File: src/rtl/multicycle_control_unit_if.sv
// Data-memory bus between the multi-cycle control unit (master) and data memory (slave).
interface multicycle_control_unit_if #(
  parameter int XLEN = 32
);
  logic              mem_req;
  logic              mem_we;
  logic [XLEN-1:0]   mem_addr;
  logic [XLEN-1:0]   mem_wdata;
  logic [XLEN/8-1:0] mem_be;
  logic [XLEN-1:0]   mem_rdata;
  logic              mem_ready;

  modport master (
    output mem_req, mem_we, mem_addr, mem_wdata, mem_be,
    input  mem_rdata, mem_ready
  );

  modport slave (
    input  mem_req, mem_we, mem_addr, mem_wdata, mem_be,
    output mem_rdata, mem_ready
  );
endinterface

File: src/rtl/multicycle_control_unit.sv
// RV32I multi-cycle control unit: IDLE -> EXEC -> (MEM) -> WB | TRAP, all outputs registered.
module multicycle_control_unit #(
  parameter int XLEN        = 32,
  parameter int MEM_TIMEOUT = 16,
  parameter bit TRAP_EN     = 1'b1
) (
  input  logic                       clk,
  input  logic                       rst,
  input  logic                       instr_valid,
  input  logic [6:0]                 opcode,
  input  logic [2:0]                 funct3,
  input  logic [4:0]                 rd,
  input  logic [XLEN-1:0]            rs1_val,
  input  logic [XLEN-1:0]            rs2_val,
  input  logic [XLEN-1:0]            imm,
  input  logic [XLEN-1:0]            pc,
  input  logic [XLEN-1:0]            alu_result,
  multicycle_control_unit_if.master  mem_if,
  output logic                       instr_ready,
  output logic                       alu_en,
  output logic                       rf_we,
  output logic [4:0]                 rf_waddr,
  output logic [XLEN-1:0]            rf_wdata,
  output logic                       pc_we,
  output logic [XLEN-1:0]            pc_next,
  output logic                       trap,
  output logic [1:0]                 trap_cause
);
  localparam int LANES = XLEN / 8;
  localparam int LW    = (LANES > 1) ? $clog2(LANES) : 1;
  localparam int CW    = (MEM_TIMEOUT > 0) ? $clog2(MEM_TIMEOUT + 1) : 1;
  localparam logic [XLEN-1:0] ZERO = {XLEN{1'b0}};

  localparam logic [6:0] OP_LUI    = 7'b0110111;
  localparam logic [6:0] OP_AUIPC  = 7'b0010111;
  localparam logic [6:0] OP_JAL    = 7'b1101111;
  localparam logic [6:0] OP_JALR   = 7'b1100111;
  localparam logic [6:0] OP_BRANCH = 7'b1100011;
  localparam logic [6:0] OP_LOAD   = 7'b0000011;
  localparam logic [6:0] OP_STORE  = 7'b0100011;
  localparam logic [6:0] OP_IMM    = 7'b0010011;
  localparam logic [6:0] OP_REG    = 7'b0110011;

  typedef enum logic [2:0] {S_IDLE, S_EXEC, S_MEM, S_WB, S_TRAP} state_t;

  state_t            state_r;
  logic [6:0]        op_r;
  logic [2:0]        f3_r;
  logic [4:0]        rd_r;
  logic [XLEN-1:0]   rs1_r, rs2_r, imm_r, pc_r;
  logic [XLEN-1:0]   wbv_r, pcn_r;
  logic [CW-1:0]     cnt_r;

  logic [XLEN-1:0]   raw_addr_s, addr_s, pc4_s, pcimm_s, pcn_s, wbv_s;
  logic [XLEN-1:0]   wdata_s, shifted_s, load_s;
  logic [LANES-1:0]  be_s;
  logic [LW-1:0]     lane_s;
  logic [2:0]        nbytes_s;
  logic              misalign_s, illegal_s, is_mem_s, is_alu_s, writes_rd_s;
  logic              taken_s, alu_in_s;

  // Address generation, store lanes, load extraction, branch resolution and decode checks.
  always_comb begin
    raw_addr_s = rs1_r + imm_r;
    addr_s     = raw_addr_s;
    misalign_s = 1'b0;
    nbytes_s   = 3'd4;
    case (f3_r[1:0])
      2'b00:   nbytes_s = 3'd1;
      2'b01:   begin nbytes_s = 3'd2; misalign_s = raw_addr_s[0]; addr_s[0] = 1'b0; end
      default: begin nbytes_s = 3'd4; misalign_s = |raw_addr_s[1:0]; addr_s[1:0] = 2'b00; end
    endcase
    lane_s  = addr_s[LW-1:0];
    be_s    = {LANES{1'b0}};
    wdata_s = ZERO;
    for (int i = 0; i < LANES; i++) begin
      be_s[i] = (i >= int'(lane_s)) && (i < (int'(lane_s) + int'(nbytes_s)));
      wdata_s[8*i +: 8] = rs2_r[8*(i % int'(nbytes_s)) +: 8];
    end

    // Memory returns the full bus word; the lane shift brings the addressed datum to bit 0.
    shifted_s = mem_if.mem_rdata >> {lane_s, 3'b000};
    case (f3_r)
      3'b000:  load_s = XLEN'($signed(shifted_s[7:0]));
      3'b001:  load_s = XLEN'($signed(shifted_s[15:0]));
      3'b010:  load_s = XLEN'($signed(shifted_s[31:0]));
      3'b100:  load_s = XLEN'(shifted_s[7:0]);
      3'b101:  load_s = XLEN'(shifted_s[15:0]);
      default: load_s = shifted_s;
    endcase

    case (f3_r)
      3'b000:  taken_s = (rs1_r == rs2_r);
      3'b001:  taken_s = (rs1_r != rs2_r);
      3'b100:  taken_s = ($signed(rs1_r) < $signed(rs2_r));
      3'b101:  taken_s = !($signed(rs1_r) < $signed(rs2_r));
      3'b110:  taken_s = (rs1_r < rs2_r);
      3'b111:  taken_s = !(rs1_r < rs2_r);
      default: taken_s = 1'b0;
    endcase

    pc4_s       = pc_r + XLEN'(4);
    pcimm_s     = pc_r + imm_r;
    pcn_s       = pc4_s;
    wbv_s       = ZERO;
    illegal_s   = 1'b0;
    is_mem_s    = 1'b0;
    is_alu_s    = 1'b0;
    writes_rd_s = 1'b1;
    // Reserved funct3 encodings of load/store/branch are treated like unknown opcodes.
    case (op_r)
      OP_REG, OP_IMM: is_alu_s = 1'b1;
      OP_LUI:    wbv_s = imm_r;
      OP_AUIPC:  wbv_s = pcimm_s;
      OP_JAL:    begin wbv_s = pc4_s; pcn_s = pcimm_s; end
      OP_JALR:   begin wbv_s = pc4_s; pcn_s = {raw_addr_s[XLEN-1:1], 1'b0}; end
      OP_BRANCH: begin
        writes_rd_s = 1'b0;
        pcn_s       = taken_s ? pcimm_s : pc4_s;
        illegal_s   = (f3_r[2:1] == 2'b01);
      end
      OP_LOAD:   begin
        is_mem_s  = 1'b1;
        illegal_s = (f3_r == 3'b011) || (f3_r[2:1] == 2'b11);
      end
      OP_STORE:  begin
        is_mem_s    = 1'b1;
        writes_rd_s = 1'b0;
        illegal_s   = f3_r[2] || (f3_r[1:0] == 2'b11);
      end
      default:   begin illegal_s = 1'b1; writes_rd_s = 1'b0; end
    endcase

    alu_in_s = (opcode == OP_REG) || (opcode == OP_IMM);
  end

  // Sequencer: state, latched instruction, timeout counter and every registered output.
  always_ff @(posedge clk) begin
    if (rst) begin
      state_r          <= S_IDLE;
      op_r             <= 7'd0;
      f3_r             <= 3'd0;
      rd_r             <= 5'd0;
      rs1_r            <= ZERO;
      rs2_r            <= ZERO;
      imm_r            <= ZERO;
      pc_r             <= ZERO;
      wbv_r            <= ZERO;
      pcn_r            <= ZERO;
      cnt_r            <= {CW{1'b0}};
      instr_ready      <= 1'b1;
      alu_en           <= 1'b0;
      mem_if.mem_req   <= 1'b0;
      mem_if.mem_we    <= 1'b0;
      mem_if.mem_addr  <= ZERO;
      mem_if.mem_wdata <= ZERO;
      mem_if.mem_be    <= {LANES{1'b0}};
      rf_we            <= 1'b0;
      rf_waddr         <= 5'd0;
      rf_wdata         <= ZERO;
      pc_we            <= 1'b0;
      pc_next          <= ZERO;
      trap             <= 1'b0;
      trap_cause       <= 2'd0;
    end else begin
      alu_en <= 1'b0;
      rf_we  <= 1'b0;
      pc_we  <= 1'b0;
      trap   <= 1'b0;
      case (state_r)
        S_IDLE: begin
          if (instr_valid) begin
            op_r        <= opcode;
            f3_r        <= funct3;
            rd_r        <= rd;
            rs1_r       <= rs1_val;
            rs2_r       <= rs2_val;
            imm_r       <= imm;
            pc_r        <= pc;
            alu_en      <= alu_in_s;
            instr_ready <= 1'b0;
            state_r     <= S_EXEC;
          end else begin
            state_r <= S_IDLE;
          end
        end
        S_EXEC: begin
          wbv_r <= wbv_s;
          pcn_r <= pcn_s;
          if (illegal_s) begin
            trap       <= 1'b1;
            trap_cause <= 2'd0;
            state_r    <= S_TRAP;
          end else if (is_mem_s && misalign_s && TRAP_EN) begin
            trap       <= 1'b1;
            trap_cause <= 2'd1;
            state_r    <= S_TRAP;
          end else if (is_mem_s) begin
            mem_if.mem_req   <= 1'b1;
            mem_if.mem_we    <= (op_r == OP_STORE);
            mem_if.mem_addr  <= addr_s;
            mem_if.mem_wdata <= wdata_s;
            mem_if.mem_be    <= be_s;
            cnt_r            <= {CW{1'b0}};
            state_r          <= S_MEM;
          end else begin
            state_r <= S_WB;
          end
        end
        S_MEM: begin
          // A response in the final allowed cycle still completes the access.
          if (mem_if.mem_ready) begin
            mem_if.mem_req <= 1'b0;
            mem_if.mem_we  <= 1'b0;
            mem_if.mem_be  <= {LANES{1'b0}};
            wbv_r          <= load_s;
            state_r        <= S_WB;
          end else if (cnt_r == CW'(MEM_TIMEOUT)) begin
            mem_if.mem_req <= 1'b0;
            mem_if.mem_we  <= 1'b0;
            mem_if.mem_be  <= {LANES{1'b0}};
            trap           <= 1'b1;
            trap_cause     <= 2'd2;
            state_r        <= S_TRAP;
          end else begin
            cnt_r <= cnt_r + CW'(1);
          end
        end
        S_WB: begin
          pc_we       <= 1'b1;
          pc_next     <= pcn_r;
          rf_we       <= writes_rd_s && (rd_r != 5'd0);
          rf_waddr    <= rd_r;
          rf_wdata    <= is_alu_s ? alu_result : wbv_r;
          instr_ready <= 1'b1;
          state_r     <= S_IDLE;
        end
        S_TRAP: begin
          instr_ready <= 1'b1;
          state_r     <= S_IDLE;
        end
        default: begin
          instr_ready <= 1'b1;
          state_r     <= S_IDLE;
        end
      endcase
    end
  end
endmodule

File: src/flat_wrapper.sv
// flat-port wrapper written by rule: the top's interface ports become plain ports
module multicycle_control_unit_flat 
#(
  parameter int XLEN        = 32,
  parameter int MEM_TIMEOUT = 16,
  parameter bit TRAP_EN     = 1'b1
)
  (clk, rst, instr_valid, opcode, funct3, rd, rs1_val, rs2_val, imm, pc, alu_result, instr_ready, alu_en, rf_we, rf_waddr, rf_wdata, pc_we, pc_next, trap, trap_cause, mem_if_mem_req, mem_if_mem_we, mem_if_mem_addr, mem_if_mem_wdata, mem_if_mem_be, mem_if_mem_rdata, mem_if_mem_ready);
  multicycle_control_unit_if #(.XLEN(XLEN)) mem_if_i ();
  input  logic clk;
  input  logic rst;
  input  logic instr_valid;
  input  logic [6:0] opcode;
  input  logic [2:0] funct3;
  input  logic [4:0] rd;
  input  logic [XLEN-1:0] rs1_val;
  input  logic [XLEN-1:0] rs2_val;
  input  logic [XLEN-1:0] imm;
  input  logic [XLEN-1:0] pc;
  input  logic [XLEN-1:0] alu_result;
  output logic instr_ready;
  output logic alu_en;
  output logic rf_we;
  output logic [4:0] rf_waddr;
  output logic [XLEN-1:0] rf_wdata;
  output logic pc_we;
  output logic [XLEN-1:0] pc_next;
  output logic trap;
  output logic [1:0] trap_cause;
  output wire logic [$bits(mem_if_i.mem_req)-1:0] mem_if_mem_req;
  output wire logic [$bits(mem_if_i.mem_we)-1:0] mem_if_mem_we;
  output wire logic [$bits(mem_if_i.mem_addr)-1:0] mem_if_mem_addr;
  output wire logic [$bits(mem_if_i.mem_wdata)-1:0] mem_if_mem_wdata;
  output wire logic [$bits(mem_if_i.mem_be)-1:0] mem_if_mem_be;
  input wire logic [$bits(mem_if_i.mem_rdata)-1:0] mem_if_mem_rdata;
  input wire logic [$bits(mem_if_i.mem_ready)-1:0] mem_if_mem_ready;
  assign mem_if_mem_req = mem_if_i.mem_req;
  assign mem_if_mem_we = mem_if_i.mem_we;
  assign mem_if_mem_addr = mem_if_i.mem_addr;
  assign mem_if_mem_wdata = mem_if_i.mem_wdata;
  assign mem_if_mem_be = mem_if_i.mem_be;
  assign mem_if_i.mem_rdata = mem_if_mem_rdata;
  assign mem_if_i.mem_ready = mem_if_mem_ready;
  multicycle_control_unit #(.XLEN(XLEN), .MEM_TIMEOUT(MEM_TIMEOUT), .TRAP_EN(TRAP_EN)) u_core (.clk(clk), .rst(rst), .instr_valid(instr_valid), .opcode(opcode), .funct3(funct3), .rd(rd), .rs1_val(rs1_val), .rs2_val(rs2_val), .imm(imm), .pc(pc), .alu_result(alu_result), .mem_if(mem_if_i), .instr_ready(instr_ready), .alu_en(alu_en), .rf_we(rf_we), .rf_waddr(rf_waddr), .rf_wdata(rf_wdata), .pc_we(pc_we), .pc_next(pc_next), .trap(trap), .trap_cause(trap_cause));
endmodule
File: config.mk
export PLATFORM = asap7
export DESIGN_NAME = multicycle_control_unit_flat
export DESIGN_NICKNAME = d
export VERILOG_FILES = /design/src/rtl/multicycle_control_unit_if.sv /design/src/rtl/multicycle_control_unit.sv /design/src/flat_wrapper.sv
export SDC_FILE = /design/constraint.sdc
export NUM_CORES = 1
export LEC_CHECK = 0
export BUFFER_PORTS_ARGS = -buffer_cell BUFx2_ASAP7_75t_R
export CORE_ASPECT_RATIO = 1.1
export CORE_MARGIN = 1.2
export CORE_UTILIZATION = 59
export CORNER = TC
export CTS_CLUSTER_DIAMETER = 30
export DETAILED_ROUTE_END_ITERATION = 10
export PLACE_DENSITY = 0.83
export SYNTH_ARGS = -nofsm -noshare
export SYNTH_HDL_FRONTEND = slang
export SYNTH_SLANG_ARGS = --single-unit
File: constraint.sdc
# times in ps, capacitances in fF
create_clock -name clk -period 660 [get_ports clk]
set_input_delay 0 -clock clk [delete_from_list [all_inputs] [get_ports clk]]
set_output_delay 0 -clock clk [all_outputs]
set_load 3 [all_outputs]
==> summary.txt, run 1 <==
Critical path
  • Critical Path Sink Type: flip-flop
  • CP startpoint kind: flip-flop
  • Reg-to-Reg End: u_core.mem_if.mem_wdata[24]$_SDFFE_PP0P_
  • CP max FO: 49
  • Reg-to-Reg Start: u_core.op_r[4]$_SDFFE_PP0P_
  • CP cell instances: INVx1, OR3x1, OR3x1, AO21x1, AND4x1, AO21x1, AO21x1, NOR2x1, NAND2x1, BUFx6f, OR3x1, OA211x2
  • R2R cell count: 12
  • CP Data Arrival Time: 679 ps
  • Slowest stage cell, crit path: DFFHQNx1
  • Worst Setup Path Type: flip-flop to flip-flop
  • Setup slack, reg-to-reg: 62 ps
  • Worst path max stage delay: 71 ps
  • CP required: 741 ps

STA
  • Final Setup Violations: 0
  • Min cycle time layout: 598 ps
  • Unrepaired setup endpoints after global routing: no
  • Crit share post-route: 90.6%
  • Worst Tran Pin Value: 310 ps
  • Slew headroom: 3.17%
  • F_max: 1670 MHz
  • Max Slew Vio Count: 0
  • Clock Skews: 13.2 ps
  • Final Hold Fails: 0
  • Fin Setup TNS: 0 ps

Logic synthesis
  • Mean Syn Cell Area: 0.126 um^2
  • Sequential area share after synthesis: 31.9%
  • Cell Area, Synth: 330 um^2
  • Register bit total from synthesis: 361
  • Synth unique cells: 38
  • Synth Flop Type: DFFHQNx1
  • Cells after synthesis: 2,618
  • Yosys warns: 1
  • Synth top area share: 31.9%
  • Largest area contributor in the netlist: DFFHQNx1
  • Syn Nets: 2,832
  • Async S/R FF share, synth: 0%
  • Synth top area cells: DFFHQNx1 32%, OA211x2 13%, NAND2x1 8.6%

Routing
  • WL per Instance: 2.81 um
  • Vias: 30,100
  • Detailed Routing Iterations Pass 1: 4
  • Post-route ant nets: 0
  • WL M3: 5340 um
  • Drt drc: 0
  • Vias per cell: 8.13
  • First DRT Iteration DRCs: 847
  • M4 wire len: 1510 um
  • Wire length on M2: 3060 um
  • Final wirelength: 10,400 um

Floorplanning
  • # rows: 91
  • Die height: 27.2 um
  • Core region area: 552 um^2
  • Initial Util: 59.8%
  • Die width: 24.9 um
  • Die area: 678 um^2
  • I/O pin total: 357

Worst hold path
  • HP Class: input port to flip-flop
  • Hold depth: 7
  • WHS Endpoint: u_core.rf_wdata[25]$_SDFFE_PP0P_
  • Worst Hold Launch: alu_result[25]

Layout
  • Synth-to-Final Area Change: 23.8%
  • Area of the multi-input gates: 195 um^2
  • Sequential Area: 105 um^2
  • # diodes: 0
  • Fillers: 2,289
  • Final Net Count: 3,723
  • Share of cells above drive strength 1: 57.1%

CTS
  • H-tree depth: 1
  • CTS max path bufs: 3
  • Skew-Pair Late Insertion Delay: 96 ps
  • CTS resizes: 0
  • Clk slew on worst S/H paths: 18 ps
  • CTS sink count: 361
  • CTS tree: done
  • Root Driver: BUFx8
  • CTS buffer count: 21

Power
  • Total power: 1.76 mW
  • Cell Pwr Density: 4300 mW/mm^2
  • Worst vdd ir: 2270 uV
  • Leakage: 387 nW

Status
  • Status: completed

Global routing
  • Largest net degree at the start of global routing: 164
  • Vias in the first global route: 26,200
  • Global route overflow: 0
  • Global-route wire length before repair: 14,500 um
  • Gr usage total: 16.8%

Place
  • Port buffer count: 356
  • Routability Congestion: 0.627
  • DP HPWL: 6810 um

Flow run
  • Max Cap Viol: 0
==> synth_stat cells (all sizes together), types with 3 or more instances <==
| master | count |
|---|---|
| INV | 267 |
| AND2 | 73 |
| NAND3 | 4 |
| OAI21 | 41 |
| AND3 | 52 |
| OA21 | 96 |
| FA | 3 |
| OR2 | 72 |
| AO21 | 153 |
| AOI221 | 4 |
| AOI21 | 14 |
| OA22 | 13 |
| OR4 | 15 |
| AO32 | 5 |
| OA31 | 5 |
| NAND2 | 323 |
| XOR2 | 78 |
| XNOR2 | 91 |
| BUF | 249 |
| OR5 | 4 |
| AO22 | 21 |
| OR3 | 51 |
| AND5 | 3 |
| OA211 | 354 |
| NOR2 | 56 |
| AOI211 | 54 |
| DFFHQN | 361 |
| AO221 | 53 |
| MAJ | 62 |
| OA222 | 7 |
| AOI22 | 8 |
| AND4 | 19 |
==> timing repair <==
| action | in CTS | in global routing |
|---|---|---|
| setup buffers | 0 | 0 |
| hold endpoints to repair | 234 | 142 |
| endpoints found under the setup margin | 0 | 0 |
| hold buffers | 595 | 142 |
==> cells in the final DEF (no fill, tap or decap), types with 4 or more instances in the layout <==
| master | Yosys | final |
|---|---|---|
| AND3x1 | 52 | 52 |
| AO22x1 | 21 | 21 |
| AO32x1 | 5 | 5 |
| OR2x2 | 72 | 72 |
| BUFx3 | 4 | 20 |
| OAI21x1 | 41 | 41 |
| OA21x2 | 96 | 96 |
| NAND2x1 | 323 | 323 |
| AOI211x1 | 54 | 54 |
| BUFx2 | 244 | 1096 |
| OR3x1 | 51 | 51 |
| AOI22x1 | 8 | 8 |
| MAJx2 | 62 | 62 |
| OR5x1 | 4 | 4 |
| AO221x1 | 53 | 53 |
| AO21x1 | 153 | 153 |
| AOI221x1 | 4 | 4 |
| OA222x2 | 7 | 7 |
| AOI21x1 | 14 | 14 |
| AND2x2 | 73 | 73 |
| XOR2x2 | 78 | 78 |
| NOR2x1 | 56 | 56 |
| DFFHQNx1 | 361 | 360 |
| BUFx16f | 0 | 18 |
| AND4x1 | 19 | 19 |
| NAND3x1 | 4 | 4 |
| XNOR2x2 | 91 | 91 |
| OA31x2 | 5 | 5 |
| OA22x2 | 13 | 13 |
| OA211x2 | 354 | 354 |
| BUFx6f | 0 | 4 |
| INVx1 | 267 | 266 |
| OR4x1 | 15 | 15 |
==> state kept, by name, summed over array words and instances, names as in the netlist, 5 cells and up <==
| signal | flops |
|---|---|
| u_core.mem_if.mem_addr | 32 |
| u_core.wbv_r | 32 |
| u_core.pc_next | 32 |
| u_core.mem_if.mem_wdata | 32 |
| u_core.rf_wdata | 32 |
| u_core.cnt_r | 5 |
| u_core.rd_r | 5 |
| u_core.pc_r | 32 |
| u_core.rs2_r | 32 |
| u_core.op_r | 7 |
| u_core.pcn_r | 32 |
| u_core.rf_waddr | 5 |
| u_core.imm_r | 32 |
| u_core.rs1_r | 32 |
==> final cells by class <==
type | instances | share of cell area [%]
multi-input combinational | 1741 | 47.7
sequential | 361 | 25.8
timing repair buffer | 1117 | 20.1
inverter | 267 | 2.87
clock buffer | 32 | 2.07
tap | 182 | 1.30
clock inverter | 4 | 0.200
==> worst max-delay path by stage <==
stage / from / to / slack [ps] / cells after the start
3_5_place_dp: u_core.rs2_r[27]$_SDFFE_PP0P_ / u_core.pcn_r[7]$_SDFFE_PP0P_ / 101 / 11
6_report: u_core.op_r[4]$_SDFFE_PP0P_ / u_core.mem_if.mem_wdata[24]$_SDFFE_PP0P_ / 62 / 12
4_1_cts: u_core.rs2_r[27]$_SDFFE_PP0P_ / u_core.pcn_r[7]$_SDFFE_PP0P_ / 88 / 11
5_1_grt: u_core.op_r[4]$_SDFFE_PP0P_ / u_core.mem_if.mem_wdata[25]$_SDFFE_PP0P_ / 63 / 12
3_3_place_gp: u_core.imm_r[0]$_SDFFE_PP0P_ / u_core.pcn_r[31]$_SDFFE_PP0P_ / 109 / 15
2_1_floorplan: u_core.imm_r[0]$_SDFFE_PP0P_ / u_core.pcn_r[31]$_SDFFE_PP0P_ / 153 / 16
==> logic make-up (layout without fill, tap and decap cells) <==
group           count (synthesis)  after routing  synth area share, %
compound gates                834            834                 30.0
xor+xnor                      169            169                 8.22
fa+ha+maj                      65             65                 2.65
buf+inv                       516           1420                 9.08
flops                         361            361                 31.9
simple gates                  673            673                 18.2
==> metrics by stage <==
stage	util [%]	std cells	hold WS (ps)	setup slack, ps	cell area (um^2)
finish	74.0	3704	1.73	62.0	408
global route	74.0	3704	0.145	62.8	408
CTS	72.1	3562	-17.5	88.1	398
detailed placement	62.6	2931	31.0	101	345
global placement	62.6	2931	30.3	109	345
floorplan	-	2618	7.72	153	330
==> report_power, final <==
part | internal, mW | leakage (nW) | switching (mW) | total (mW)
sequential | 0.688 | 80.4 | 0.0714 | 0.760
combinational | 0.268 | 293 | 0.216 | 0.485
clock | 0.272 | 13.5 | 0.240 | 0.511
total | 1.23 | 387 | 0.527 | 1.76
==> layer usage <==
metal | up-vias | part of all wire, % | global-route usage [%]
M1 | 10800 | - | -
M2 | 15900 | 29 | 35.8
M3 | 2962 | 51 | 37.2
M4 | 417 | 15 | 4.08
M5 | 6 | 4.7 | 4.21
M6 | 2 | 0.067 | 0
M7 | - | 0 | 0
==> critical path, delay by kind of cell, from the launching register on <==
family	cells	cell delay [ps]
AND/OR/NAND/NOR	6	277
AO/OA/AOI/OAI	4	123
flip-flops	1	71
buffers and inverters	2	68
(Power assumes the default switching activity.)
==> run 2, diff against run 1 <==
Settings changed: CORE_MARGIN 1.2 to 3.
==> run 2 against run 1 <==
The flow now finishes with violations (slew limit). Via count up 0.34%. Setup slack worse by 22 ps. Critical path depth down 3. Clock-buffer cell count down 5. Global-route usage down 3.1 points. Wire length up 7.3%. Flip-flop and latch count unchanged. First-iteration DRC count up 11%. Hold slack worse by 1.1 ps. Clock skew down 2.5 ps. Critical path type unchanged. Critical endpoint is now u_core.mem_if.mem_wdata[18]$_SDFFE_PP0P_. Largest cell class unchanged.
==> summary.txt, run 2 (same netlist as run 1, synthesis figures left out) <==
Status
  • Status: finished, violations left
  • Failing checks: slew limit

STA
  • Final Setup Violations: 0 (unchanged)
  • Slew headroom: -75.2% (-78 points)
  • Worst Tran Pin Value: 561 ps (+251 ps)
  • Crit share post-route: 94.0% (+3.4 points)
  • Final Hold Fails: 0 (unchanged)
  • Fin Setup TNS: 0 ps (unchanged)
  • Clock Skews: 10.7 ps (-2.52 ps)
  • F_max: 1610 MHz (-3.6%)
  • Final Hold Slack: 0.614 ps (-1.12 ps)
  • Unrepaired setup endpoints after global routing: no
  • Min cycle time layout: 620 ps (+22.1 ps)
  • Max Slew Vio Count: 112 (+112)

CTS
  • Skew-Pair Late Insertion Delay: 96 ps (about the same)
  • CTS max path bufs: 3 (unchanged)
  • CTS tree: done
  • Clk slew on worst S/H paths: 20 ps (about the same)
  • H-tree depth: 1 (unchanged)
  • Setup Fix Bufs, Post-CTS: 0 (unchanged)
  • Root Driver: BUFx8
  • CTS buffer count: 20 (-4.8%)
  • CTS resizes: 0 (unchanged)
  • CTS sink count: 361 (unchanged)

Critical path
  • Reg-to-Reg Start: u_core.imm_r[1]$_SDFFE_PP0P_
  • Slowest stage cell, crit path: OA211x2
  • CP Data Arrival Time: 696 ps (+17 ps)
  • Critical Path Sink Type: flip-flop
  • CP cell instances: INVx1, FAx1, INVx1, AO21x1, AO21x1, NOR2x1, AND2x2, OA211x2, AOI211x1
  • Setup slack, reg-to-reg: 40 ps (-22 ps)
  • CP required: 735 ps (-5 ps)
  • Worst Setup Path Type: flip-flop to flip-flop
  • R2R cell count: 9 (-3)
  • Worst path max stage delay: 90 ps (+19 ps)
  • CP startpoint kind: flip-flop
  • CP max FO: 44 (-10%)
  • Reg-to-Reg End: u_core.mem_if.mem_wdata[18]$_SDFFE_PP0P_
  • Worst Path Buf+Inv: 2 (unchanged)
  • Worst path top cell family by delay: compound AO/OA/AOI/OAI gates

Global routing
  • Gr usage total: 13.7% (-3.1 points)
  • Global-route wire length before repair: 15,400 um (+5.7%)
  • Largest net degree at the start of global routing: 130 (-21%)
  • Global route overflow: 0 (unchanged)
  • Vias in the first global route: 26,200 (-0.019%)

Layout
  • Final Non-Filler Cells: 3,716 (+0.32%)
  • Layout Utilization: 74.7% (+0.73 points)
  • Final Net Count: 3,737 (+0.38%)
  • Area of the multi-input gates: 195 um^2 (unchanged)
  • Commonest non-fill, non-tap cell in the layout: BUFx2
  • # diodes: 0 (unchanged)
  • Sequential Area: 105 um^2 (unchanged)
  • Fillers: 2,260 (-1.3%)
  • Synth-to-Final Area Change: 24.0%
  • Share of cells above drive strength 1: 57.2% (+0.17 points)
  • Commonest non-fill, non-tap cells in the layout: 1,109 x BUFx2, 360 x DFFHQNx1, 354 x OA211x2, 323 x NAND2x1, 266 x INVx1

Place
  • Routability Congestion: 0.658 (+4.9%)
  • Port buffer count: 356 (unchanged)
  • DP HPWL: 7520 um (+10%)
  • Placed Cells: 2,928 (-0.10%)

Routing
  • Vias per cell: 8.13 (about the same)
  • Post-route ant nets: 0 (unchanged)
  • Final wirelength: 11,200 um (+7.3%)
  • Detailed Routing Iterations Pass 1: 5 (+1)
  • Vias: 30,200 (+0.34%)
  • Drt drc: 0 (unchanged)
  • WL per Instance: 3.01 um (+6.9%)
  • First DRT Iteration DRCs: 937 (+11%)

Power
  • Leakage: 389 nW (+0.49%)
  • Worst vdd ir: 2450 uV (+7.9%)
  • Cell Pwr Density: 4290 mW/mm^2 (-0.24%)
  • Total power: 1.75 mW (-0.12%)

Worst hold path
  • Worst Hold Launch: mem_if_mem_rdata[15]
  • WHS Endpoint: u_core.wbv_r[15]$_SDFFE_PP0P_
  • HP Class: input port to flip-flop
  • Hold depth: 5 (-2)

Floorplanning
  • I/O pin total: 357 (unchanged)
  • Die area: 879 um^2 (+30%)
  • Core region area: 547 um^2 (-0.86%)
  • # rows: 90 (-1.1%)
  • Die height: 30.8 um (+13%)
  • Die width: 28.5 um (+14%)
  • Initial Util: 60.3% (+0.52 points)

Flow run
  • Max Cap Viol: 0 (unchanged)
## run 2: changes by cell type in the layout (fill, tap and decap cells not counted)
cell | previous run | this run
BUFx10 | 2 | 1
BUFx2 | 1096 | 1109
BUFx3 | 20 | 18
BUFx4f | 3 | 2
BUFx6f | 4 | 5
CKINVDCx5p33 | 1 | 0
CKINVDCx6p67 | 1 | 0
INVx3 | 2 | 3
INVx5 | 0 | 2
INVx6 | 0 | 3
## run 2: stage by stage
stage          instance area [um^2]  worst slack, ps
5_1_grt                         409             38.4
4_1_cts                         397             72.6
2_1_floorplan                   330              153
3_5_place_dp                    345             86.5
6_report                        409             39.9
3_3_place_gp                    345             99.6
## run 2: power breakdown
part	total (mW)	leakage (nW)	internal (mW)	switching (mW)
clock network	0.506	13.4	0.262	0.244
registers	0.762	80.4	0.687	0.0743
logic	0.486	295	0.271	0.215
total	1.75	389	1.22	0.533
## run 2: what timing repair did
item                                    4_1_cts  5_1_grt
hold endpoints to repair                    234      153
hold buffers                                593      160
endpoints found under the setup margin        0        0
## run 2: layout make-up
type / instances / share of cell area, %
inverter: 267 / 2.87
timing repair buffer: 1132 / 20.4
tap: 180 / 1.28
clock inverter: 8 / 0.189
clock buffer: 27 / 1.94
multi-input combinational: 1741 / 47.6
sequential: 361 / 25.8
## run 2: worst register-to-register path, delay by kind of cell (launching register included)
kind,cells,stage delay [ps]
AO/OA/AOI/OAI,4,222
adder cells (fa/ha/maj),1,88
buffers and inverters,2,118
flip-flops,1,67
AND/OR/NAND/NOR,2,108
## run 2: worst max path at each step
stage	startpoint	endpoint	cells past startpoint
floorplan	u_core.imm_r[0]$_SDFFE_PP0P_	u_core.pcn_r[31]$_SDFFE_PP0P_	16
global placement	u_core.rs2_r[27]$_SDFFE_PP0P_	u_core.pcn_r[25]$_SDFFE_PP0P_	12
detailed placement	u_core.imm_r[1]$_SDFFE_PP0P_	u_core.wbv_r[28]$_SDFFE_PP0P_	12
CTS	u_core.imm_r[1]$_SDFFE_PP0P_	u_core.wbv_r[26]$_SDFFE_PP0P_	14
global route	u_core.imm_r[1]$_SDFFE_PP0P_	u_core.mem_if.mem_wdata[18]$_SDFFE_PP0P_	9
finish	u_core.imm_r[1]$_SDFFE_PP0P_	u_core.mem_if.mem_wdata[18]$_SDFFE_PP0P_	9
## run 2: layer usage
layer,vias to the layer above,global-route usage (%),routed length [um]
M1,10900,-,-
M2,16000,27.2,3210
M3,2945,28.8,5530
M4,414,5.55,1770
M5,8,4.93,656
M6,0,0,1
M7,-,0,0
